This run uses the ASAP7 PDK with modified .lib files. The gates' delay, capacitance and power values were changed, so the results differ from those of the original ASAP7. The other PDK files (.lef, .gds, wire RC) are unchanged.

**src/rtl/mac_pkg.sv**
```systemverilog
// Shared types and helpers for the streaming MAC engine.
// Accumulator width derivation, S1 control record, overflow and saturation selection.
package mac_pkg;

    function automatic int mac_aw(input int dw, input int guard);
        return 2 * dw + guard;
    endfunction

    // Product bits live beside this record so the record stays width-independent.
    typedef struct packed {
        logic last;
        logic valid;
    } s1_ctl_t;

    typedef enum logic [1:0] {
        ADJ_NONE,
        ADJ_MAX,
        ADJ_MIN
    } adj_t;

    function automatic logic mac_ovf(input logic sgn, input logic carry,
                                     input logic acc_msb, input logic add_msb,
                                     input logic sum_msb);
        if (sgn)
            return (acc_msb == add_msb) && (sum_msb != acc_msb);
        return carry;
    endfunction

    // On signed overflow the true sum carries the sign of the addend.
    function automatic adj_t mac_sat_sel(input logic sgn, input logic ovf,
                                         input logic add_msb);
        if (!ovf)
            return ADJ_NONE;
        if (sgn && add_msb)
            return ADJ_MIN;
        return ADJ_MAX;
    endfunction

endpackage

```
**src/rtl/mac_mult.sv**
```systemverilog
// Combinational DW x DW multiplier, signed or unsigned per SIGNED.
module mac_mult #(
    parameter int DW     = 8,
    parameter int SIGNED = 0
) (
    input  logic [DW-1:0]   a,
    input  logic [DW-1:0]   b,
    output logic [2*DW-1:0] p
);

    logic [2*DW-1:0] ax;
    logic [2*DW-1:0] bx;

    // Extending to full product width first makes the truncated product exact in both modes.
    always_comb begin
        if (SIGNED != 0) begin
            ax = {{DW{a[DW-1]}}, a};
            bx = {{DW{b[DW-1]}}, b};
        end else begin
            ax = {{DW{1'b0}}, a};
            bx = {{DW{1'b0}}, b};
        end
        p = ax * bx;
    end

endmodule

```
**src/rtl/mac_stream_acc.sv**
```systemverilog
// Pipelined multiply-accumulate engine with valid/ready on both sides.
// Define MAC_SAT_EN to clamp the accumulator on overflow instead of wrapping.
module mac_stream_acc
    import mac_pkg::*;
#(
    parameter int DW     = 8,
    parameter int GUARD  = 4,
    parameter int AW     = mac_aw(DW, GUARD),
    parameter int CW     = 8,
    parameter int SIGNED = 0
) (
    input  logic          clk,
    input  logic          rst,
    input  logic          clr,
    input  logic          in_valid,
    output logic          in_ready,
    input  logic [DW-1:0] a,
    input  logic [DW-1:0] b,
    input  logic          last,
    output logic          out_valid,
    input  logic          out_ready,
    output logic [AW-1:0] acc_out,
    output logic [CW-1:0] cnt_out,
    output logic          ovf
);

    logic [2*DW-1:0] prod;
    logic [2*DW-1:0] s1_prod;
    s1_ctl_t         s1;
    logic [AW-1:0]   acc;
    logic [AW-1:0]   ext;
    logic [AW-1:0]   sum;
    logic [AW-1:0]   acc_next;
    logic            carry;
    logic [CW-1:0]   cnt;
    logic [CW-1:0]   cnt_next;
    logic            ovf_run;
    logic            ovf_this;
    logic            stall;
    logic            accept;

    mac_mult #(.DW(DW), .SIGNED(SIGNED)) u_mult (
        .a (a),
        .b (b),
        .p (prod)
    );

    assign stall    = out_valid & ~out_ready;
    assign in_ready = ~rst & ~clr & ~stall;
    assign accept   = in_valid & in_ready;

    always_comb begin
        if (SIGNED != 0)
            ext = AW'($signed(s1_prod));
        else
            ext = AW'(s1_prod);
        {carry, sum} = {1'b0, acc} + {1'b0, ext};
        ovf_this = mac_ovf(SIGNED != 0, carry, acc[AW-1], ext[AW-1], sum[AW-1]);
        cnt_next = cnt + CW'(1);
    end

`ifdef MAC_SAT_EN
    adj_t adj;

    // Once clamped, the accumulator ignores further addends until the dot product ends.
    always_comb begin
        adj      = mac_sat_sel(SIGNED != 0, ovf_this, ext[AW-1]);
        acc_next = sum;
        if (ovf_run)
            acc_next = acc;
        else if (adj == ADJ_MIN)
            acc_next = {1'b1, {(AW-1){1'b0}}};
        else if (adj == ADJ_MAX)
            acc_next = (SIGNED != 0) ? {1'b0, {(AW-1){1'b1}}} : '1;
    end
`else
    always_comb begin
        acc_next = sum;
    end
`endif

    always_ff @(posedge clk or posedge rst) begin
        if (rst) begin
            s1        <= '0;
            s1_prod   <= '0;
            acc       <= '0;
            cnt       <= '0;
            ovf_run   <= 1'b0;
            out_valid <= 1'b0;
            acc_out   <= '0;
            cnt_out   <= '0;
            ovf       <= 1'b0;
        end else if (clr) begin
            s1.valid  <= 1'b0;
            acc       <= '0;
            cnt       <= '0;
            ovf_run   <= 1'b0;
            out_valid <= 1'b0;
        end else if (!stall) begin
            s1.valid <= accept;
            if (accept) begin
                s1_prod <= prod;
                s1.last <= last;
            end
            out_valid <= 1'b0;
            if (s1.valid) begin
                if (s1.last) begin
                    acc_out   <= acc_next;
                    cnt_out   <= cnt_next;
                    ovf       <= ovf_run | ovf_this;
                    out_valid <= 1'b1;
                    acc       <= '0;
                    cnt       <= '0;
                    ovf_run   <= 1'b0;
                end else begin
                    acc     <= acc_next;
                    cnt     <= cnt_next;
                    ovf_run <= ovf_run | ovf_this;
                end
            end
        end
    end

endmodule

```
**config.mk**
```make
export PLATFORM = asap7
export DESIGN_NAME = mac_stream_acc
export DESIGN_NICKNAME = d
export VERILOG_FILES = /design/src/rtl/mac_pkg.sv /design/src/rtl/mac_mult.sv /design/src/rtl/mac_stream_acc.sv
export SDC_FILE = /design/constraint.sdc
export NUM_CORES = 1
export LEC_CHECK = 0
export BUFFER_PORTS_ARGS = -buffer_cell BUFx4_ASAP7_75t_R
export CORE_AREA = 1.2 1.2 17.3 17.5
export CORNER = WC
export DETAILED_ROUTE_END_ITERATION = 10
export DIE_AREA = 0 0 18.5 18.7
export SYNTH_ARGS = -nofsm -noshare
export SYNTH_HDL_FRONTEND = slang
export SYNTH_HIERARCHICAL = 1
export SYNTH_MINIMUM_KEEP_SIZE = 0
export SYNTH_SLANG_ARGS = --single-unit
export WC_NLDM_LIB_FILES = /design/modified/asap7sc7p5t_AO_RVT_SS_nldm_211120.lib /design/modified/asap7sc7p5t_INVBUF_RVT_SS_nldm_220122.lib /design/modified/asap7sc7p5t_OA_RVT_SS_nldm_211120.lib /design/modified/asap7sc7p5t_SIMPLE_RVT_SS_nldm_211120.lib /design/modified/asap7sc7p5t_SEQ_RVT_SS_nldm_220123.lib
```
**constraint.sdc**
```tcl
# times in ps, capacitances in fF
create_clock -name clk -period 2640 [get_ports clk]
set_clock_uncertainty 15 [all_clocks]
set_input_delay 132 -clock clk [delete_from_list [all_inputs] [get_ports clk]]
set_output_delay 132 -clock clk [all_outputs]
set_load 5 [all_outputs]
```
**asap7_excerpts/config.mk**
```make
# Excerpt of asap7/config.mk
# A value set with ?= is a default, which the design's own settings replace.
export DONT_USE_CELLS          = *x1p*_ASAP7* *xp*_ASAP7*
export DONT_USE_CELLS          += SDF* ICG*
export MIN_ROUTING_LAYER       ?= M2
export MIN_CLK_ROUTING_LAYER   ?= M4
export MAX_ROUTING_LAYER       ?= M7
```
**asap7_excerpts/tech.lef**
```lef
# Excerpt of asap7/lef/asap7_tech_1x_201209.lef
LAYER M1
  TYPE ROUTING ;
  DIRECTION VERTICAL ;
  PITCH 0.036 ;
  WIDTH 0.018 ;
END M1
LAYER M2
  TYPE ROUTING ;
  DIRECTION HORIZONTAL ;
  WIDTH 0.018 ;
  PITCH 0.045 0.036 ;
END M2
LAYER M3
  TYPE ROUTING ;
  DIRECTION VERTICAL ;
  PITCH 0.036 ;
  WIDTH 0.018 ;
END M3
LAYER M4
  TYPE ROUTING ;
  DIRECTION HORIZONTAL ;
  PITCH 0.048 ;
  WIDTH 0.024 ;
END M4
LAYER M5
  TYPE ROUTING ;
  DIRECTION VERTICAL ;
  PITCH 0.048 ;
  WIDTH 0.024 ;
END M5
LAYER M6
  TYPE ROUTING ;
  DIRECTION HORIZONTAL ;
  PITCH 0.064 ;
  WIDTH 0.032 ;
END M6
LAYER M7
  TYPE ROUTING ;
  DIRECTION VERTICAL ;
  PITCH 0.064 ;
  WIDTH 0.032 ;
  TYPE ROUTING ;
  DIRECTION VERTICAL ;
END M7
# Excerpt of asap7/lef/asap7sc7p5t_28_R_1x_220121a.lef
SITE asap7sc7p5t
  CLASS CORE ;
  SIZE 0.054 BY 0.270 ;
END asap7sc7p5t
```
**asap7_excerpts/setRC.tcl**
```tcl
# Excerpt of asap7/setRC.tcl
# Resistance in kohm and capacitance in fF, per um of wire. Final timing uses extracted values instead.
set_layer_rc -layer M2 -resistance 4.62311E-02 -capacitance 1.84542E-01
set_layer_rc -layer M3 -resistance 3.63251E-02 -capacitance 1.53955E-01
set_layer_rc -layer M4 -resistance 2.03083E-02 -capacitance 1.89434E-01
set_layer_rc -layer M5 -resistance 1.93005E-02 -capacitance 1.71593E-01
set_layer_rc -layer M6 -resistance 1.18619E-02 -capacitance 1.76146E-01
set_layer_rc -layer M7 -resistance 1.25311E-02 -capacitance 1.47030E-01
set_wire_rc -signal -resistance 3.23151E-02 -capacitance 1.73323E-01
set_wire_rc -clock -resistance 5.13971E-02 -capacitance 1.44549E-01
```
**asap7_excerpts/modified/cells.lib**
```liberty
/* modified .lib (not the original values) */
/* Excerpt of the modified library that the flow read. It holds, for a selection of cell families,
   the type with the most total area after synthesis of the first run. It also covers part of the
   worst setup path after synthesis of the first run. Delay tables are given for some arcs of that
   path, cut to the rows and columns near its slews and loads. Of an arc's conditions, only those
   that set its delay on the path are kept. Further tables are examples, with their first few index
   points only. Units and nominal conditions, the same in each file, are given once. Everything else
   is left out. */
/* /design/modified/asap7sc7p5t_AO_RVT_SS_nldm_211120.lib (modified) */
library (asap7sc7p5t_AO_RVT_SS_nldm_211120) {
  delay_model : table_lookup;
  capacitive_load_unit (1,ff);
  leakage_power_unit : "1pW";
  time_unit : "1ps";
  voltage_unit : "1V";
  input_threshold_pct_fall : 50;
  input_threshold_pct_rise : 50;
  nom_voltage : 0.63;
  output_threshold_pct_fall : 50;
  output_threshold_pct_rise : 50;
  slew_lower_threshold_pct_fall : 10;
  slew_lower_threshold_pct_rise : 10;
  slew_upper_threshold_pct_fall : 90;
  slew_upper_threshold_pct_rise : 90;
  lu_table_template (delay_template_7x7_x1) {
    variable_1 : input_net_transition;
    variable_2 : total_output_net_capacitance;
  }
  cell (AO21x1_ASAP7_75t_R) {
    area : 0.08748;
    leakage_power () {
      value : 718.006;
    }
    pin (Y) {
      direction : output;
      function : "(A1 * A2) + (B)";
      max_capacitance : 46.08;
      timing () {
        related_pin : "A1";
        timing_sense : positive_unate;
        timing_type : combinational;
        cell_rise (delay_template_7x7_x1) {
          index_1 ("5, 10");
          index_2 ("0.72, 1.44");
          values ( \
            "31.8895, 38.6754", \
            "33.5214, 40.3113" \
          );
        }
      }
    }
    pin (A1) {
      direction : input;
      capacitance : 0.524796;
    }
    pin (A2) {
      direction : input;
      capacitance : 0.538817;
    }
    pin (B) {
      direction : input;
      capacitance : 0.539724;
    }
  }
}
/* /design/modified/asap7sc7p5t_INVBUF_RVT_SS_nldm_220122.lib (modified) */
library (asap7sc7p5t_INVBUF_RVT_SS_nldm_211120) {
  lu_table_template (delay_template_7x7_x1) {
    variable_1 : input_net_transition;
    variable_2 : total_output_net_capacitance;
  }
  cell (BUFx2_ASAP7_75t_R) {
    area : 0.0729;
    leakage_power () {
      value : 1603.02;
    }
    pin (Y) {
      direction : output;
      function : "A";
      max_capacitance : 92.16;
      timing () {
        related_pin : "A";
        timing_sense : positive_unate;
        timing_type : combinational;
        cell_rise (delay_template_7x7_x1) {
          index_1 ("5, 10");
          index_2 ("5.76, 11.52, 23.04");
          values ( \
            "33.0669, 48.7598, 79.8137", \
            "34.5969, 50.3584, 81.3448" \
          );
        }
      }
    }
    pin (A) {
      direction : input;
      capacitance : 0.531825;
    }
  }
  cell (INVx1_ASAP7_75t_R) {
    area : 0.04374;
    leakage_power () {
      value : 466.724;
    }
    pin (Y) {
      direction : output;
      function : "!A";
      max_capacitance : 46.08;
      timing () {
        related_pin : "A";
        timing_sense : negative_unate;
        timing_type : combinational;
        cell_rise (delay_template_7x7_x1) {
          index_1 ("20, 40, 80, 160");
          index_2 ("1.44, 2.88");
          values ( \
            "24.4351, 35.765", \
            "32.728, 45.0251", \
            "43.9218, 60.9073", \
            "58.3904, 82.1238" \
          );
        }
      }
    }
    pin (A) {
      direction : input;
      capacitance : 0.578766;
    }
  }
}
/* /design/modified/asap7sc7p5t_OA_RVT_SS_nldm_211120.lib (modified) */
library (asap7sc7p5t_OA_RVT_SS_nldm_211120) {
  lu_table_template (delay_template_7x7_x1) {
    variable_1 : input_net_transition;
    variable_2 : total_output_net_capacitance;
  }
  cell (OA211x2_ASAP7_75t_R) {
    area : 0.11664;
    pin (Y) {
      direction : output;
      function : "(A1 * B * C) + (A2 * B * C)";
      max_capacitance : 92.16;
      timing () {
        related_pin : "A2";
        timing_sense : positive_unate;
        timing_type : combinational;
        cell_fall (delay_template_7x7_x1) {
          index_1 ("40, 80");
          index_2 ("1.44, 2.88, 5.76");
          values ( \
            "79.2196, 87.5165, 100.714", \
            "95.9411, 104.217, 117.45" \
          );
        }
      }
    }
    pin (A1) {
      direction : input;
      capacitance : 0.687827;
    }
    pin (A2) {
      direction : input;
      capacitance : 0.731733;
    }
    pin (B) {
      direction : input;
      capacitance : 0.554712;
    }
    pin (C) {
      direction : input;
      capacitance : 0.570237;
    }
  }
  cell (OA21x2_ASAP7_75t_R) {
    area : 0.10206;
    leakage_power () {
      value : 1222.88;
    }
    pin (Y) {
      direction : output;
      function : "(A1 * B) + (A2 * B)";
      max_capacitance : 92.16;
    }
    pin (A1) {
      direction : input;
      capacitance : 0.779768;
    }
    pin (A2) {
      direction : input;
      capacitance : 0.825244;
    }
    pin (B) {
      direction : input;
      capacitance : 0.808044;
    }
  }
}
/* /design/modified/asap7sc7p5t_SIMPLE_RVT_SS_nldm_211120.lib (modified) */
library (asap7sc7p5t_SIMPLE_RVT_SS_nldm_211120) {
  lu_table_template (delay_template_7x7_x1) {
    variable_1 : input_net_transition;
    variable_2 : total_output_net_capacitance;
  }
  power_lut_template (power_template_7x7_x1) {
    variable_1 : input_transition_time;
    variable_2 : total_output_net_capacitance;
  }
  cell (AND2x2_ASAP7_75t_R) {
    area : 0.08748;
    leakage_power () {
      value : 1784.18;
    }
    pin (Y) {
      direction : output;
      function : "(A * B)";
      max_capacitance : 92.16;
      timing () {
        related_pin : "B";
        timing_sense : positive_unate;
        timing_type : combinational;
        cell_rise (delay_template_7x7_x1) {
          index_1 ("40, 80");
          index_2 ("1.44, 2.88, 5.76");
          values ( \
            "52.8586, 60.4772, 73.9678", \
            "65.2976, 73.1411, 86.8906" \
          );
        }
      }
    }
    pin (A) {
      direction : input;
      capacitance : 0.56832;
    }
    pin (B) {
      direction : input;
      capacitance : 0.622793;
    }
  }
  cell (FAx1_ASAP7_75t_R) {
    area : 0.20412;
    leakage_power () {
      value : 2471.7;
    }
    pin (CON) {
      direction : output;
      function : "(!A * !B) + (!A * !CI) + (!B * !CI)";
      max_capacitance : 46.08;
      internal_power () {
        related_pin : "CI";
        when : "(!A * B)";
        rise_power (power_template_7x7_x1) {
          index_1 ("5, 10, 20");
          index_2 ("0.72, 1.44");
          values ( \
            "0.21324, 0.214", \
            "0.21194, 0.213252", \
            "0.208638, 0.210272" \
          );
        }
      }
    }
    pin (SN) {
      direction : output;
      function : "(A * B * !CI) + (A * !B * CI) + (!A * B * CI) + (!A * !B * !CI)";
      max_capacitance : 46.08;
      timing () {
        related_pin : "CI";
        timing_sense : non_unate;
        timing_type : combinational;
        cell_fall (delay_template_7x7_x1) {
          index_1 ("20, 40, 80");
          index_2 ("0.72, 1.44, 2.88");
          values ( \
            "69.3586, 94.8402, 145.137", \
            "75.7744, 101.097, 151.747", \
            "88.5547, 115.193, 166.604" \
          );
        }
      }
    }
    pin (A) {
      direction : input;
      capacitance : 2.23629;
    }
    pin (B) {
      direction : input;
      capacitance : 2.44689;
    }
    pin (CI) {
      direction : input;
      capacitance : 1.85681;
    }
  }
  cell (NAND2x1_ASAP7_75t_R) {
    area : 0.08748;
    leakage_power () {
      value : 805.721;
    }
    pin (Y) {
      direction : output;
      function : "(!A) + (!B)";
      max_capacitance : 46.08;
      timing () {
        related_pin : "A";
        timing_sense : negative_unate;
        timing_type : combinational;
        cell_rise (delay_template_7x7_x1) {
          index_1 ("5, 10, 20");
          index_2 ("0.72, 1.44");
          values ( \
            "14.1904, 18.69", \
            "15.7491, 20.2874", \
            "19.1029, 23.6136" \
          );
        }
      }
    }
    pin (A) {
      direction : input;
      capacitance : 1.10988;
    }
    pin (B) {
      direction : input;
      capacitance : 1.10933;
    }
  }
  cell (NOR2x1_ASAP7_75t_R) {
    area : 0.08748;
    leakage_power () {
      value : 892.67;
    }
    pin (Y) {
      direction : output;
      function : "(!A * !B)";
      max_capacitance : 46.08;
      timing () {
        related_pin : "A";
        timing_sense : negative_unate;
        timing_type : combinational;
        cell_rise (delay_template_7x7_x1) {
          index_1 ("5, 10, 20");
          index_2 ("0.72, 1.44, 2.88");
          values ( \
            "18.5465, 24.7311, 36.9654", \
            "20.7171, 26.9477, 39.2322", \
            "24.4749, 30.752, 43.1113" \
          );
        }
      }
    }
    pin (A) {
      direction : input;
      capacitance : 1.21286;
    }
    pin (B) {
      direction : input;
      capacitance : 1.23279;
    }
  }
  cell (OR2x2_ASAP7_75t_R) {
    area : 0.08748;
    leakage_power () {
      value : 843.687;
    }
    pin (Y) {
      direction : output;
      function : "(A) + (B)";
      max_capacitance : 92.16;
      timing () {
        related_pin : "A";
        timing_sense : positive_unate;
        timing_type : combinational;
        cell_rise (delay_template_7x7_x1) {
          index_1 ("10, 20, 40, 80");
          index_2 ("1.44, 2.88");
          values ( \
            "32.6807, 38.8748", \
            "36.8498, 43.0279", \
            "45.1314, 51.2708", \
            "58.1078, 64.3859" \
          );
        }
      }
    }
    pin (A) {
      direction : input;
      capacitance : 0.501416;
    }
    pin (B) {
      direction : input;
      capacitance : 0.51603;
    }
  }
  cell (TIEHIx1_ASAP7_75t_R) {
    area : 0.04374;
    leakage_power () {
      value : 0.598116;
    }
    pin (H) {
      direction : output;
      function : "1";
    }
  }
  cell (XNOR2x2_ASAP7_75t_R) {
    area : 0.16038;
    leakage_power () {
      value : 2820.77;
    }
    pin (Y) {
      direction : output;
      function : "(A * B) + (!A * !B)";
      max_capacitance : 92.16;
      internal_power () {
        related_pin : "B";
        when : "!A";
        rise_power (power_template_7x7_x1) {
          index_1 ("5, 10");
          index_2 ("1.44, 2.88");
          values ( \
            "0.444064, 0.4504", \
            "0.440001, 0.446203" \
          );
        }
      }
    }
    pin (A) {
      direction : input;
      capacitance : 1.19089;
    }
    pin (B) {
      direction : input;
      capacitance : 1.1336;
    }
  }
  cell (XOR2x2_ASAP7_75t_R) {
    area : 0.16038;
    pin (Y) {
      direction : output;
      function : "(A * !B) + (!A * B)";
      max_capacitance : 92.16;
      timing () {
        related_pin : "A";
        timing_sense : negative_unate;
        timing_type : combinational;
        when : "B";
        cell_rise (delay_template_7x7_x1) {
          index_1 ("80, 160, 320");
          index_2 ("1.44, 2.88");
          values ( \
            "96.6551, 105.21", \
            "114.493, 123.06", \
            "138.916, 147.575" \
          );
        }
      }
    }
    pin (A) {
      direction : input;
      capacitance : 1.11838;
    }
    pin (B) {
      direction : input;
      capacitance : 1.18953;
    }
  }
}
/* /design/modified/asap7sc7p5t_SEQ_RVT_SS_nldm_220123.lib (modified) */
library (asap7sc7p5t_SEQ_RVT_SS_nldm_220123) {
  lu_table_template (delay_template_7x7) {
    variable_1 : input_net_transition;
    variable_2 : total_output_net_capacitance;
  }
  power_lut_template (passive_power_template_7x1) {
    variable_1 : input_transition_time;
  }
  cell (DFFASRHQNx1_ASAP7_75t_R) {
    area : 0.37908;
    leakage_power () {
      value : 2722.99;
    }
    pin (QN) {
      direction : output;
      function : "IQN";
      max_capacitance : 46.08;
      timing () {
        related_pin : "CLK";
        timing_sense : non_unate;
        timing_type : rising_edge;
        cell_rise (delay_template_7x7) {
          index_1 ("5, 10");
          index_2 ("0.72, 1.44, 2.88");
          values ( \
            "121.412, 134.502, 156.209", \
            "124.377, 137.492, 159.192" \
          );
        }
      }
    }
    pin (CLK) {
      direction : input;
      capacitance : 0.507759;
      internal_power () {
        when : "(!D * !RESETN * !SETN * !QN)";
        rise_power (passive_power_template_7x1) {
          index_1 ("5, 10, 20");
          values ( \
            "0.256844, 0.254942, 0.251929" \
          );
        }
      }
    }
    pin (D) {
      direction : input;
      capacitance : 0.617539;
    }
    pin (RESETN) {
      direction : input;
      capacitance : 0.823709;
    }
    pin (SETN) {
      direction : input;
      capacitance : 1.2009;
    }
    ff (IQN,IQNN) {
      clear : "!SETN";
      clocked_on : "CLK";
      next_state : "!D";
      preset : "!RESETN";
    }
  }
}
```
(results with the modified .lib)
; Yosys cells after proc, flatten, opt, wreduce, memory -nomap -nowiden
; Index checks and enable logic that the tools add are counted.
[op_classes]
add_sub_neg = 2
bitwise = 9
multipliers = 1
n_reduce_logical = 4
n_eq_ne = 1
muxes = 18
[ops]
columns = op, count
row1 = 2-to-1 mux 20 bit, 4
row2 = 2-to-1 mux 8 bit, 4
row3 = adder 20 x 16 -> 21 bit, 1
row4 = multiplier 8 x 8 -> 16 bit, 1
row5 = 2-to-1 mux 1 bit, 10
row6 = "adder 8 x 1 -> 8 bit, second input constant", 1
row7 = bitwise AND 1 bit, 4
row8 = NOT 1 bit, 4
row9 = AND reduction 4 bit, 1
row10 = AND reduction 3 bit, 1
row11 = "inequality test 2 bit, second input constant", 1
row12 = AND reduction 2 bit, 1
row13 = nonzero test 2 bit, 1
row14 = OR 1 bit, 1
[word_totals]
input_bits = 22
regBits = 77
output_inout_bits = 31
word_cells = 45

; Depth between registers and ports, before layout
; Gate-level depths: netlist of the first run.
[logic_depth]
word_depth = 7
depth_mapped = 20
mapped_depth_nobuf = 19

; By module
; The synthesis of the first run kept the hierarchy.
[by_module_without_submodules]
columns = mod, cells_per_inst, seq_area_each_um2, n_inst, area_each_um2
row1 = mac_stream_acc, 492, 29.189, 1, 69.080
row2 = mac_mult, 299, 0.000, 1, 32.455

; Worst setup path before layout of the first run
; No wires, ideal clock.
[synth_timing]
kind = input port to flip-flop
startpoint = input a[1]
endpoint = register s1_prod[15]
setup_time_ps = 58.0
path_buffers = 1
path_slack_ps = 1174.8
required_time_ps = 2567.0
t_arrival_ps = 1392.2
cell_stages = 20
path_cell_list = BUFx2 AND2x2 AND3x1 FAx1 XOR2x2 FAx1 INVx1 FAx1 INVx1 FAx1 INVx1 FAx1 MAJx2 OA221x2 OA22x2 OR4x1 OA211x2 OAI21x1 OR2x2 OA21x2
[synth_via]
elab_chain_len = 1
[synth_lines]
columns = element, line_no
row1 = from (decl), mac_stream_acc.sv:17  ; input logic [DW-1:0] a,
row2 = multiplier 8 x 8 -> 16 bit, mac_mult.sv:23  ; p = ax * bx;
row3 = via prod[15], mac_stream_acc.sv:27  ; logic [2*DW-1:0] prod;
row4 = to (signal assigned), mac_stream_acc.sv:102  ; s1_prod <= prod;
row5 = to (decl), mac_stream_acc.sv:28  ; logic [2*DW-1:0] s1_prod;
; The timed path passes the listed nets, and every way through them passes these cells.
; A chain may end at the register's enable or synchronous reset.

; Worst setup path in the final report of the first run
; Ends and elaborated chain as after synthesis.

; Use of the excerpt's cells after synthesis of the first run
[synth_cells_by_type]
columns = cell, count, area_um2
row1 = DFFASRHQNx1, 77, 29.189
row2 = FAx1, 36, 7.348
row3 = XNOR2x2, 45, 7.217
row4 = AND2x2, 77, 6.736
row5 = OA21x2, 58, 5.919
row6 = XOR2x2, 32, 5.132
row7 = INVx1, 115, 5.030
row8 = NAND2x1, 54, 4.724
row9 = BUFx2, 54, 3.937
row10 = AO21x1, 33, 2.887
row11 = OR2x2, 24, 2.100
row12 = NOR2x1, 20, 1.750
row13 = OA211x2, 9, 1.050
row14 = TIEHIx1, 1, 0.044
row15 = other types (24), 156, 18.473
row16 = total, 791, 101.535

; Cell delays on the worst setup path before layout of the first run
; No wires, ideal clock.
[synth_path_start]
kind = input port to flip-flop
port_arrival_ps = 132.0
[synth_path_arcs]
columns = cell, arc, edges, input_slew_ps, load_cap_fF, cell_delay_ps, t_out_ps
row1 = BUFx2, A to Y, rise to rise, 0.0, 7.78, 37.0, 169.0
row2 = AND2x2, B to Y, rise to rise, 50.7, 2.58, 62.3, 231.3
row3 = AND3x1, C to Y, rise to rise, 36.6, 2.45, 72.4, 303.7
row4 = FAx1, B to SN, rise to fall, 59.3, 2.33, 140.3, 444.0
row5 = XOR2x2, A to Y, fall to rise, 95.2, 1.85, 102.5, 546.5
row6 = FAx1, CI to SN, rise to fall, 36.4, 0.58, 69.6, 616.1
row7 = INVx1, A to Y, fall to rise, 46.6, 2.45, 43.7, 659.8
row8 = FAx1, B to CON, rise to fall, 55.6, 0.58, 42.1, 701.9
row9 = INVx1, A to Y, fall to rise, 44.7, 1.85, 37.7, 739.6
row10 = FAx1, CI to CON, rise to fall, 46.1, 1.97, 51.6, 791.2
row11 = INVx1, A to Y, fall to rise, 70.6, 1.85, 45.8, 837.0
row12 = FAx1, CI to CON, rise to fall, 55.3, 2.51, 60.8, 897.8
row13 = MAJx2, B to Y, fall to fall, 83.0, 2.60, 80.1, 977.9
row14 = OA221x2, B2 to Y, fall to fall, 33.8, 0.70, 72.9, 1050.8
row15 = OA22x2, B1 to Y, fall to fall, 29.5, 1.74, 63.8, 1114.5
row16 = OR4x1, D to Y, fall to fall, 27.7, 2.51, 85.9, 1200.5
row17 = OA211x2, A2 to Y, fall to fall, 46.6, 1.33, 81.3, 1281.8
row18 = OAI21x1, A2 to Y, fall to rise, 32.5, 0.49, 27.1, 1308.8
row19 = OR2x2, A to Y, rise to rise, 36.8, 0.81, 41.1, 1349.9
row20 = OA21x2, B to Y, rise to rise, 16.5, 0.62, 42.2, 1392.2
[synth_path_end]
t_arrival_ps = 1392.2
required_time_ps = 2567.0
path_slack_ps = 1174.8

(results with the modified .lib)
==> results.ini, run 1 <==
[status]
status=finished clean

[timing]
tightest_slew_ps=285
fin_crit_ps=1414
setup_ws_ps=1226
setup_tns_ps=0
rsz0062_at_grt=false
finalMaxSlewViolations=0
clock.fmax_mhz=707
fin_crit_sh_pct=53.6
maxSlewHeadroom_pct=11.1
finalSetupViolCount=0
hold_viol=0

[worst_setup_path]
r2r_slack_ps=1630
slowest_delay_ps=146
r2r_cells=10
worstPathMaxFanout=10
r2r-start=s1_prod[0]
end_kind=register
crit_buf_inv=4
reg2reg_to=acc_out[18]
cp_common_cell=FAx1
crit_slowest_cell=FAx1
critPathTopFamily=adder cells
required_ps=2658
path_class=input pin to register
startpoint_type=input pin
arrival_ps=1432
crit_chain=BUFx4, AND2x2, AND3x1, FAx1, XOR2x2, FAx1, INVx1, FAx1, INVx1, FAx1, INVx1, FAx1, MAJx2, OA221x2, OA22x2, OR4x1, OA211x2, OAI21x1, OR2x2, OA21x2

[cells_and_area]
most-common-layout-cells=INVx1, AND2x2, DFFASRHQNx1, TIEHIx1, BUFx4
diodes=0
seq_area_um2=29.2
drive_gt1_share_pct=40.5
fin_nets=940
fillers=1329
area_growth_pct=9.98
multiInputGateArea_um2=63.0
final_common_cell=INVx1

[power]
p_seq_share_pct=24.9
switching_share_pct=38.9
p_leak_nw=804
ir_drop_mv=0.783
combPwrFrac_pct=64.5
p_int_uw=115
power.density_nw_per_um2=1700
clkPwrFrac_pct=10.6
switching_power_uw=73.7

[placed_design]
hpwl_mm=1.32
numPortBuffers=52
post-place-ws_ps=1122
finalWeightedCongestion=0.511

[worst_hold_path]
hp-class=input pin to asynchronous set/reset pin

[global_routing]
overflow=0
grt_first_pass_wirelength_mm=2.78
grt_util_m2_pct=14.6
top_usage_layer=M2
grt_max_degree=48
grtUsagem4_pct=1.09
globalRoutem3Util_pct=11.8
track_usage_pct=5.98
grt_pass1_vias=5850

[clock_network]
cts_resized=0
cts_root_buf=BUFx4
numCtsBuffers=9
clock_path_buffers=2
cts_hold_buf=0
clk_pin_slew_ps=33
cts_tree=done
cts_setup_buffers=0
ctsHtreeMaxLevel=3
clock_sinks=77
insertion_delay_ps=79

[drt]
vias=6357
antenna_left=0
wl_mm=1.65
firstDrtPassIters=3
viasPerCell=6.33
drc=0
first_iter_violations=123
wl_per_cell_um=1.64

[synthesis]
ys_seq_area_share_pct=28.7
synth.avg_cell_area_um2=0.128
synth-seq-cells=77
ys_types=38
netlist_instances=791
synth-warning-count=33
syn_area_um2=102

[floorplan]
die_w_um=18.5
die_area_um2=346
core-area_um2=255
ios=53
fp.dieH_um=18.7
initial_core_util_pct=39.7
num_rows=59

[job]
cap_violations=0

-- power groups by stage --
stage	sequential, mW	combinational (mW)	clock [mW]
after floorplan	0.0444	0.112	0
after global placement	0.0480	0.122	0
after detailed placement	0.0480	0.123	0
after CTS	0.0473	0.123	0.0205
after global routing	0.0480	0.127	0.0214
final	0.0472	0.122	0.0201
-- flip-flops by register name, summed over array words and instances, names as in the netlist --
register,cells
out_valid,1
s1_prod,16
acc_out,20
cnt_out,8
acc,20
s1,2
cnt,8
ovf,1
ovf_run,1
-- cell type report --
class	instances	area share [%]
tie	77	3.02
clock buffer	13	1.16
clock inverter	3	0.248
sequential	77	26.1
multi-input combinational	540	56.4
inverter	115	4.53
timing repair buffer	62	5.42
tap	118	3.08
-- cells by family after synthesis --
family,count (synthesis),share of synthesized area [%]
simple gates,232,20.4
buf+inv,173,9.18
compound gates,166,18.3
xor+xnor,82,13.0
flops,77,28.7
fa+ha+maj,60,10.3
other cells,1,0.0431
-- worst max-delay path by stage --
stage | startpoint | to | slack (ps) | depth (start not counted)
finish | a[1] | s1_prod[15] | 1226 | 20
global route | a[1] | s1_prod[15] | 1171 | 20
CTS | a[1] | s1_prod[15] | 1218 | 20
detailed placement | a[1] | s1_prod[15] | 1122 | 20
global placement | a[1] | s1_prod[15] | 1135 | 20
floorplan | a[1] | s1_prod[15] | 1175 | 20
-- per-stage QoR --
step / instance area [µm²] / std cells / power, mW / util, % / hold slack (ps)
final: 112 / 1005 / 0.189 / 43.7 / 53.5
after global routing: 112 / 1005 / 0.197 / 43.7 / 50.3
after CTS: 112 / 1005 / 0.191 / 43.7 / 54.6
after detailed placement: 110 / 989 / 0.171 / 43.1 / 125
after global placement: 110 / 989 / 0.170 / 43.1 / 125
after floorplan: 105 / 867 / 0.156 / - / 118
-- synth_stat cells --
library cell | instances | area [µm²]
AO221x1 | 4 | 0.583
AOI211x1 | 2 | 0.350
BUFx3 | 4 | 0.350
AND2x2 | 77 | 6.74
INVx1 | 115 | 5.03
AND4x2 | 2 | 0.233
FAx1 | 36 | 7.35
OR3x1 | 21 | 1.84
AND4x1 | 5 | 0.510
BUFx2 | 54 | 3.94
OR4x1 | 3 | 0.306
OA21x2 | 58 | 5.92
NOR3x1 | 2 | 0.321
OA211x2 | 9 | 1.05
OA222x2 | 2 | 0.350
XOR2x2 | 32 | 5.13
OAI22x1 | 6 | 0.875
NAND2x1 | 54 | 4.72
XNOR2x1 | 4 | 0.700
NOR2x1 | 20 | 1.75
OR2x2 | 24 | 2.10
OA22x2 | 3 | 0.437
AO211x2 | 1 | 0.233
OA221x2 | 1 | 0.233
TIEHIx1 | 1 | 0.0437
DFFASRHQNx1 | 77 | 29.2
AOI21x1 | 8 | 0.933
OAI21x1 | 31 | 3.62
OR2x4 | 1 | 0.117
AO22x1 | 3 | 0.394
OA31x2 | 1 | 0.219
AO21x1 | 33 | 2.89
XOR2x1 | 1 | 0.175
MAJx2 | 24 | 3.15
XNOR2x2 | 45 | 7.22
AO32x1 | 4 | 0.467
AND3x1 | 22 | 1.92
NAND3x1 | 1 | 0.160
-- worst register-to-register path, stage delays in order, from the launching register on --
cell and delay [ps]:
DFFASRHQNx1 217, NOR2x1 97, FAx1 94, MAJx2 77, MAJx2 54, OA21x2 76
OAI21x1 48, AO21x1 105, NAND3x1 71, XNOR2x2 72, AO21x1 39
-- metal layers --
metal,wire length [µm],share of wire (%)
M6,0,0
M7,0,0
M2,734,45
M4,75,4.6
M5,39,2.4
M3,797,48
Note: power is estimated with default switching activity, not from simulation.
==> run 2: changes to the inputs <==
--- a/config.mk
+++ b/config.mk
@@ -5,11 +5,12 @@
 export SDC_FILE = /design/constraint.sdc
 export NUM_CORES = 1
 export LEC_CHECK = 0
+export ABC_AREA = 1
 export BUFFER_PORTS_ARGS = -buffer_cell BUFx4_ASAP7_75t_R
-export CORE_AREA = 1.2 1.2 17.3 17.5
+export CORE_AREA = 1.2 1.2 18 18.2
 export CORNER = WC
 export DETAILED_ROUTE_END_ITERATION = 10
-export DIE_AREA = 0 0 18.5 18.7
+export DIE_AREA = 0 0 19.2 19.4
 export SYNTH_ARGS = -nofsm -noshare
 export SYNTH_HDL_FRONTEND = slang
 export SYNTH_HIERARCHICAL = 1
==> constraint.sdc (replaced) <==
# times in ps, capacitances in fF
create_clock -name clk -period 1340 [get_ports clk]
set_clock_uncertainty 15 [all_clocks]
set_input_delay 67 -clock clk [delete_from_list [all_inputs] [get_ports clk]]
set_output_delay 67 -clock clk [all_outputs]
set_load 5 [all_outputs]
(results with the modified .lib)
==> results.ini, run 2 <==
[power]
total_power_uw=308  ; +63%
power.density_nw_per_um2=2530  ; +49%
p_leak_nw=848  ; +5.4%
ir_drop_mv=0.787  ; +0.46%

[synthesis]
synth-seq-cells=77  ; unchanged
yosys.area_share.simple_pct=35.1  ; +15 points
synth.avg_cell_area_um2=0.116  ; -9.7%
syn_area_um2=111  ; +9.3%
synth-warning-count=33  ; unchanged
ys_types=39  ; +2.6%
synth_top_area_share_pct=26.3  ; -2.4 points
synthAdderAreaFrac_pct=7.57  ; -2.8 points
synth_xor_area_share_pct=7.70  ; -5.3 points
netlist_instances=957  ; +21%
synth_area_leaders=DFFASRHQNx1, NAND2x1, INVx1
synth_comb_area_leader=simple AND/OR/NAND/NOR gates
synth_compound_area_share_pct=9.71  ; -8.6 points
synth_top_area_cell=DFFASRHQNx1
ys_top_cells_by_count=NAND2x1, INVx1, DFFASRHQNx1, XOR2x2, AO21x1
async_flop_share_pct=100  ; unchanged
synthFlopType=DFFASRHQNx1
synth.most_common_cell=NAND2x1
ys_seq_area_share_pct=26.3  ; -2.4 points

[drt]
vias=6735  ; +5.9%
drc=0  ; unchanged
first_iter_violations=120  ; -2.4%
wl_mm=1.67  ; +1.1%
antenna_left=0  ; unchanged
wl_per_cell_um=1.40  ; -14%
viasPerCell=5.68  ; -10%
firstDrtPassIters=4  ; +1

[worst_hold_path]
hp-class=input pin to asynchronous set/reset pin

[clock_network]
insertion_delay_ps=81  ; +2 ps
clk_pin_slew_ps=35  ; +2 ps
clock_path_buffers=2  ; unchanged
clock_sinks=77  ; unchanged
cts_tree=done
numCtsBuffers=9  ; unchanged
cts_root_buf=BUFx4
ctsHtreeMaxLevel=3  ; unchanged
cts_resized=0  ; unchanged

[floorplan]
fp.dieH_um=19.4  ; +3.7%
initial_core_util_pct=39.6  ; -0.15 points
core-area_um2=280  ; +9.7%
die_w_um=19.2  ; +3.8%
die_area_um2=372  ; +7.7%
num_rows=62  ; +5.1%
ios=53  ; unchanged

[job]
cap_violations=0  ; unchanged

[cells_and_area]
fin_nets=1115  ; +19%
area_growth_pct=9.66
stdcell_count=1186  ; +18%
stdcell_area_um2=122  ; +9.0%
drive_gt1_share_pct=22.4  ; -18 points
final_common_cell=NAND2x1
final_util_pct=43.4  ; -0.29 points
fillers=1512  ; +14%
reg_top3=acc x20, acc_out x20, s1_prod x16
most-common-layout-cells=NAND2x1, INVx1, DFFASRHQNx1, TIEHIx1, BUFx4
diodes=0  ; unchanged

[timing]
setup_tns_ps=0  ; unchanged
clock.fmax_mhz=875
tightest_slew_ps=240  ; -44.5 ps
rsz0062_at_grt=false
hold_viol=0  ; unchanged
fin_crit_sh_pct=85.3
finalMaxSlewViolations=0  ; unchanged
finalSetupViolCount=0  ; unchanged
fin_crit_ps=1143
maxSlewHeadroom_pct=25.0  ; +14 points

[placed_design]
numPortBuffers=52  ; unchanged
placed_cell_area_um2=120  ; +8.6%
dp.cells=1168  ; +18%
hpwl_mm=1.42  ; +7.6%
finalWeightedCongestion=0.523  ; +2.5%

[worst_setup_path]
path_class=input pin to register
critPathTopFamily=adder cells
worstPathMaxFanout=8  ; -2
slowest_delay_ps=158  ; +12 ps
crit_buf_inv=7  ; +3
required_ps=1358  ; -1300 ps
arrival_ps=1161  ; -271 ps
end_kind=register
startpoint_type=input pin
r2r_slack_ps=592  ; -1038 ps
cp_common_cell=NAND2x1
crit_slowest_cell=FAx1

[global_routing]
grt_pass1_vias=6403  ; +9.5%
overflow=0  ; unchanged
track_usage_pct=5.75  ; -0.24 points
grt_max_degree=51  ; +6.3%
grt_first_pass_wirelength_mm=2.91  ; +4.7%

[status]
status=finished clean

-- run 2: repair_timing --
item                      CTS  global route
hold endpoints to repair   27             0
hold buffers                2             0
setup buffers               0             0
-- run 2: final cells by class --
cell class	count	area [µm²]	share of cell area [%]
multi-input cells	592	66.6	54.8
tie cells	77	3.37	2.77
clock inverters	7	1.09	0.899
well taps	124	3.62	2.97
repair buffers	60	5.90	4.85
flip-flops and latches	77	29.2	24.0
inverters	240	10.9	9.00
clock buffers	9	0.919	0.755
-- run 2: kinds of logic after synthesis --
family,count (synthesis)
AOI/OAI and AO/OA,102
DFF,77
adders and majority gates,44
other,1
xor gates and xnor gates,53
buffers and inverters,287
and+or+nand+nor,393
-- run 2: worst register-to-register path, stage by stage (launching register included) --
cell	delay, ps
DFFASRHQNx1	148
INVx1	48
OAI21x1	32
BUFx2	51
OR3x1	131
INVx2	159
AO21x1	82
AND2x2	42
-- run 2: worst paths after layout --
check / start / end / cells after the start
max in group asynchronous: rst / ovf / 5
worst max-delay path: a[2] / s1_prod[14] / 25
worst min-delay path: rst / s1[1] / 4
min in group clk: out_ready / out_valid / 3
worst max register to register: s1[0] / ovf_run / 7
worst min register to register: acc_out[18] / acc_out[18] / 3
-- run 2: through the flow --
stage / worst slack [ps] / hold WS, ps
final: 197 / 20.5
after global routing: 128 / 18.4
after CTS: 192 / 21.3
after detailed placement: 93.7 / 83.0
after global placement: 109 / 82.5
after floorplan: 166 / 82.5
-- run 2: routing by layer --
metal  wire length [µm]  vias up  track usage (%)
M5                   27        0             1.17
M6                    0        0                0
M7                    0        -                0
M3                  812      188             11.4
M2                  749     3679             14.4
M4                   76       27             1.10
M1                    -     2841                -
-- run 2: power by group --
part           switching (mW)  internal [mW]
clock network          0.0227         0.0158
registers             0.00861         0.0656
logic                   0.108         0.0867
total                   0.139          0.168
==> run 3: changes to the inputs <==
--- a/config.mk
+++ b/config.mk
@@ -11,6 +11,7 @@
 export CORNER = WC
 export DETAILED_ROUTE_END_ITERATION = 10
 export DIE_AREA = 0 0 19.2 19.4
+export PLACE_DENSITY = 0.55
 export SYNTH_ARGS = -nofsm -noshare
 export SYNTH_HDL_FRONTEND = slang
 export SYNTH_HIERARCHICAL = 1
(results with the modified .lib)
==> results.ini, run 3 (same netlist as run 2, synthesis figures left out) <==
[clock_network]
insertion_delay_ps=80  ; about the same
cts_hold_buf=2  ; unchanged
ctsHtreeMaxLevel=3  ; unchanged
cts_root_buf=BUFx4
clock_sinks=77  ; unchanged
cts_resized=0  ; unchanged
cts_tree=done
clk_pin_slew_ps=39  ; +4 ps
numCtsBuffers=9  ; unchanged
clock_path_buffers=2  ; unchanged
cts_setup_buffers=0  ; unchanged

[worst_setup_path]
crit_slowest_cell=FAx1
arrival_ps=1159  ; -2 ps
r2r-start=s1_prod[0]
reg2reg_to=acc[12]
end_kind=register
cp_common_cell=NAND2x1
crit_end=s1_prod[14]
worstPathMaxFanout=8  ; unchanged
cp-startpoint=a[2]
r2r_cells=13  ; +6
required_ps=1356  ; -2 ps
slowest_delay_ps=160  ; +3 ps
path_class=input pin to register
r2r_slack_ps=590  ; -2 ps
startpoint_type=input pin

[drt]
drc=0  ; unchanged
first_iter_violations=134  ; +12%
viasPerCell=5.60  ; -1.3%
wl_mm=1.67  ; +0.36%
antenna_left=0  ; unchanged
firstDrtPassIters=3  ; -1
wl_per_cell_um=1.41  ; +0.36%
vias=6646  ; -1.3%

[timing]
finalSetupViolCount=0  ; unchanged
setup_tns_ps=0  ; unchanged
maxSlewHeadroom_pct=24.9  ; -0.10 points
fin_crit_sh_pct=85.3  ; about the same
whs_ps=16.9  ; -3.55 ps
finalMaxSlewViolations=0  ; unchanged
fin_crit_ps=1143  ; -0.509 ps
hold_viol=0  ; unchanged
rsz0062_at_grt=false
tightest_slew_ps=240  ; +0.331 ps
clock.fmax_mhz=875  ; about the same

[placed_design]
dp.cells=1168  ; unchanged
finalWeightedCongestion=0.526  ; +0.44%
hpwl_mm=1.41  ; -0.39%
numPortBuffers=52  ; unchanged
placed_cell_area_um2=120  ; unchanged

[global_routing]
track_usage_pct=5.75  ; +0.0085 points
grt_pass1_vias=6459  ; +0.87%
grt_max_degree=51  ; unchanged
grt_first_pass_wirelength_mm=2.93  ; +0.65%
overflow=0  ; unchanged

[cells_and_area]
stdcell_count=1186  ; unchanged
most-common-layout-cells=NAND2x1, INVx1, DFFASRHQNx1, TIEHIx1, BUFx4
fin_nets=1115  ; unchanged
diodes=0  ; unchanged
final_common_cell=NAND2x1
stdcell_area_um2=122  ; about the same
reg_top3=acc x20, acc_out x20, s1_prod x16
area_growth_pct=9.71  ; about the same
drive_gt1_share_pct=22.4  ; unchanged

[power]
p_seq_share_pct=24.0  ; about the same
p_leak_nw=849  ; +0.13%
switching_share_pct=45.0  ; -0.14 points
clkPwrFrac_pct=13.0  ; +0.5 points
ir_drop_mv=0.708  ; -10%
switching_power_uw=139  ; +0.21%
p_int_uw=169  ; +0.79%
power.density_nw_per_um2=2540  ; +0.48%
combPwrFrac_pct=63.1  ; -0.3 points

[floorplan]
core-area_um2=280  ; unchanged
die_area_um2=372  ; unchanged
initial_core_util_pct=39.6  ; unchanged
die_w_um=19.2  ; unchanged
num_rows=62  ; unchanged
fp.dieH_um=19.4  ; unchanged
ios=53  ; unchanged

[worst_hold_path]
hp-class=input pin to asynchronous set/reset pin

[status]
status=finished clean

[job]
cap_violations=0  ; unchanged

-- run 3: power by group through the flow --
stage | Clock (mW) | Combinational [mW] | Sequential (mW)
final | 0.0401 | 0.195 | 0.0742
after floorplan | 0 | 0.173 | 0.0752
after global placement | 0 | 0.196 | 0.0757
after global routing | 0.0428 | 0.206 | 0.0750
after CTS | 0.0408 | 0.197 | 0.0744
after detailed placement | 0 | 0.197 | 0.0758
-- run 3: critical path, delay by kind of cell --
kind,cells,cell delay (ps)
AO/OA/AOI/OAI,1,35
AND/OR/NAND/NOR,13,330
adder cells (fa/ha/maj),4,421
buffers and inverters,7,301
-- run 3: how the worst min path moves through the flow --
| stage | cells after the start | end | slack [ps] |
|---|---|---|---|
| detailed placement | 2 | s1[0] | 83 |
| CTS | 4 | s1[0] | 19 |
| global placement | 2 | s1[0] | 83 |
| floorplan | 2 | out_valid | 82 |
| finish | 4 | s1[0] | 17 |
| global route | 3 | s1[1] | 17 |
-- run 3: final cells by class --
class	count	area, µm²
Sequential cell	77	29.2
Clock inverter	6	1.04
Inverter	240	10.9
Timing Repair Buffer	60	5.90
Tap cell	124	3.62
Fill cell	1549	158
Multi-Input combinational cell	592	66.6
Tie cell	77	3.37
Clock buffer	10	1.04
-- run 3: stage by stage --
stage                     total power, mW  util, %  setup WS, ps
after CTS                           0.313     43.4           196
after global placement              0.272     42.6           109
final                               0.310     43.4           197
after floorplan                     0.248        -           166
after detailed placement            0.273     42.6           100
after global routing                0.324     43.4           137
-- run 3: metal layers --
layer | global-route usage, % | wire [µm] | up-vias
M1 | - | - | 2841
M2 | 14.4 | 769 | 3653
M3 | 11.4 | 804 | 132
M4 | 1.11 | 73 | 20
M5 | 1.14 | 24 | 0
M6 | 0 | 0 | 0
M7 | 0 | 0 | -
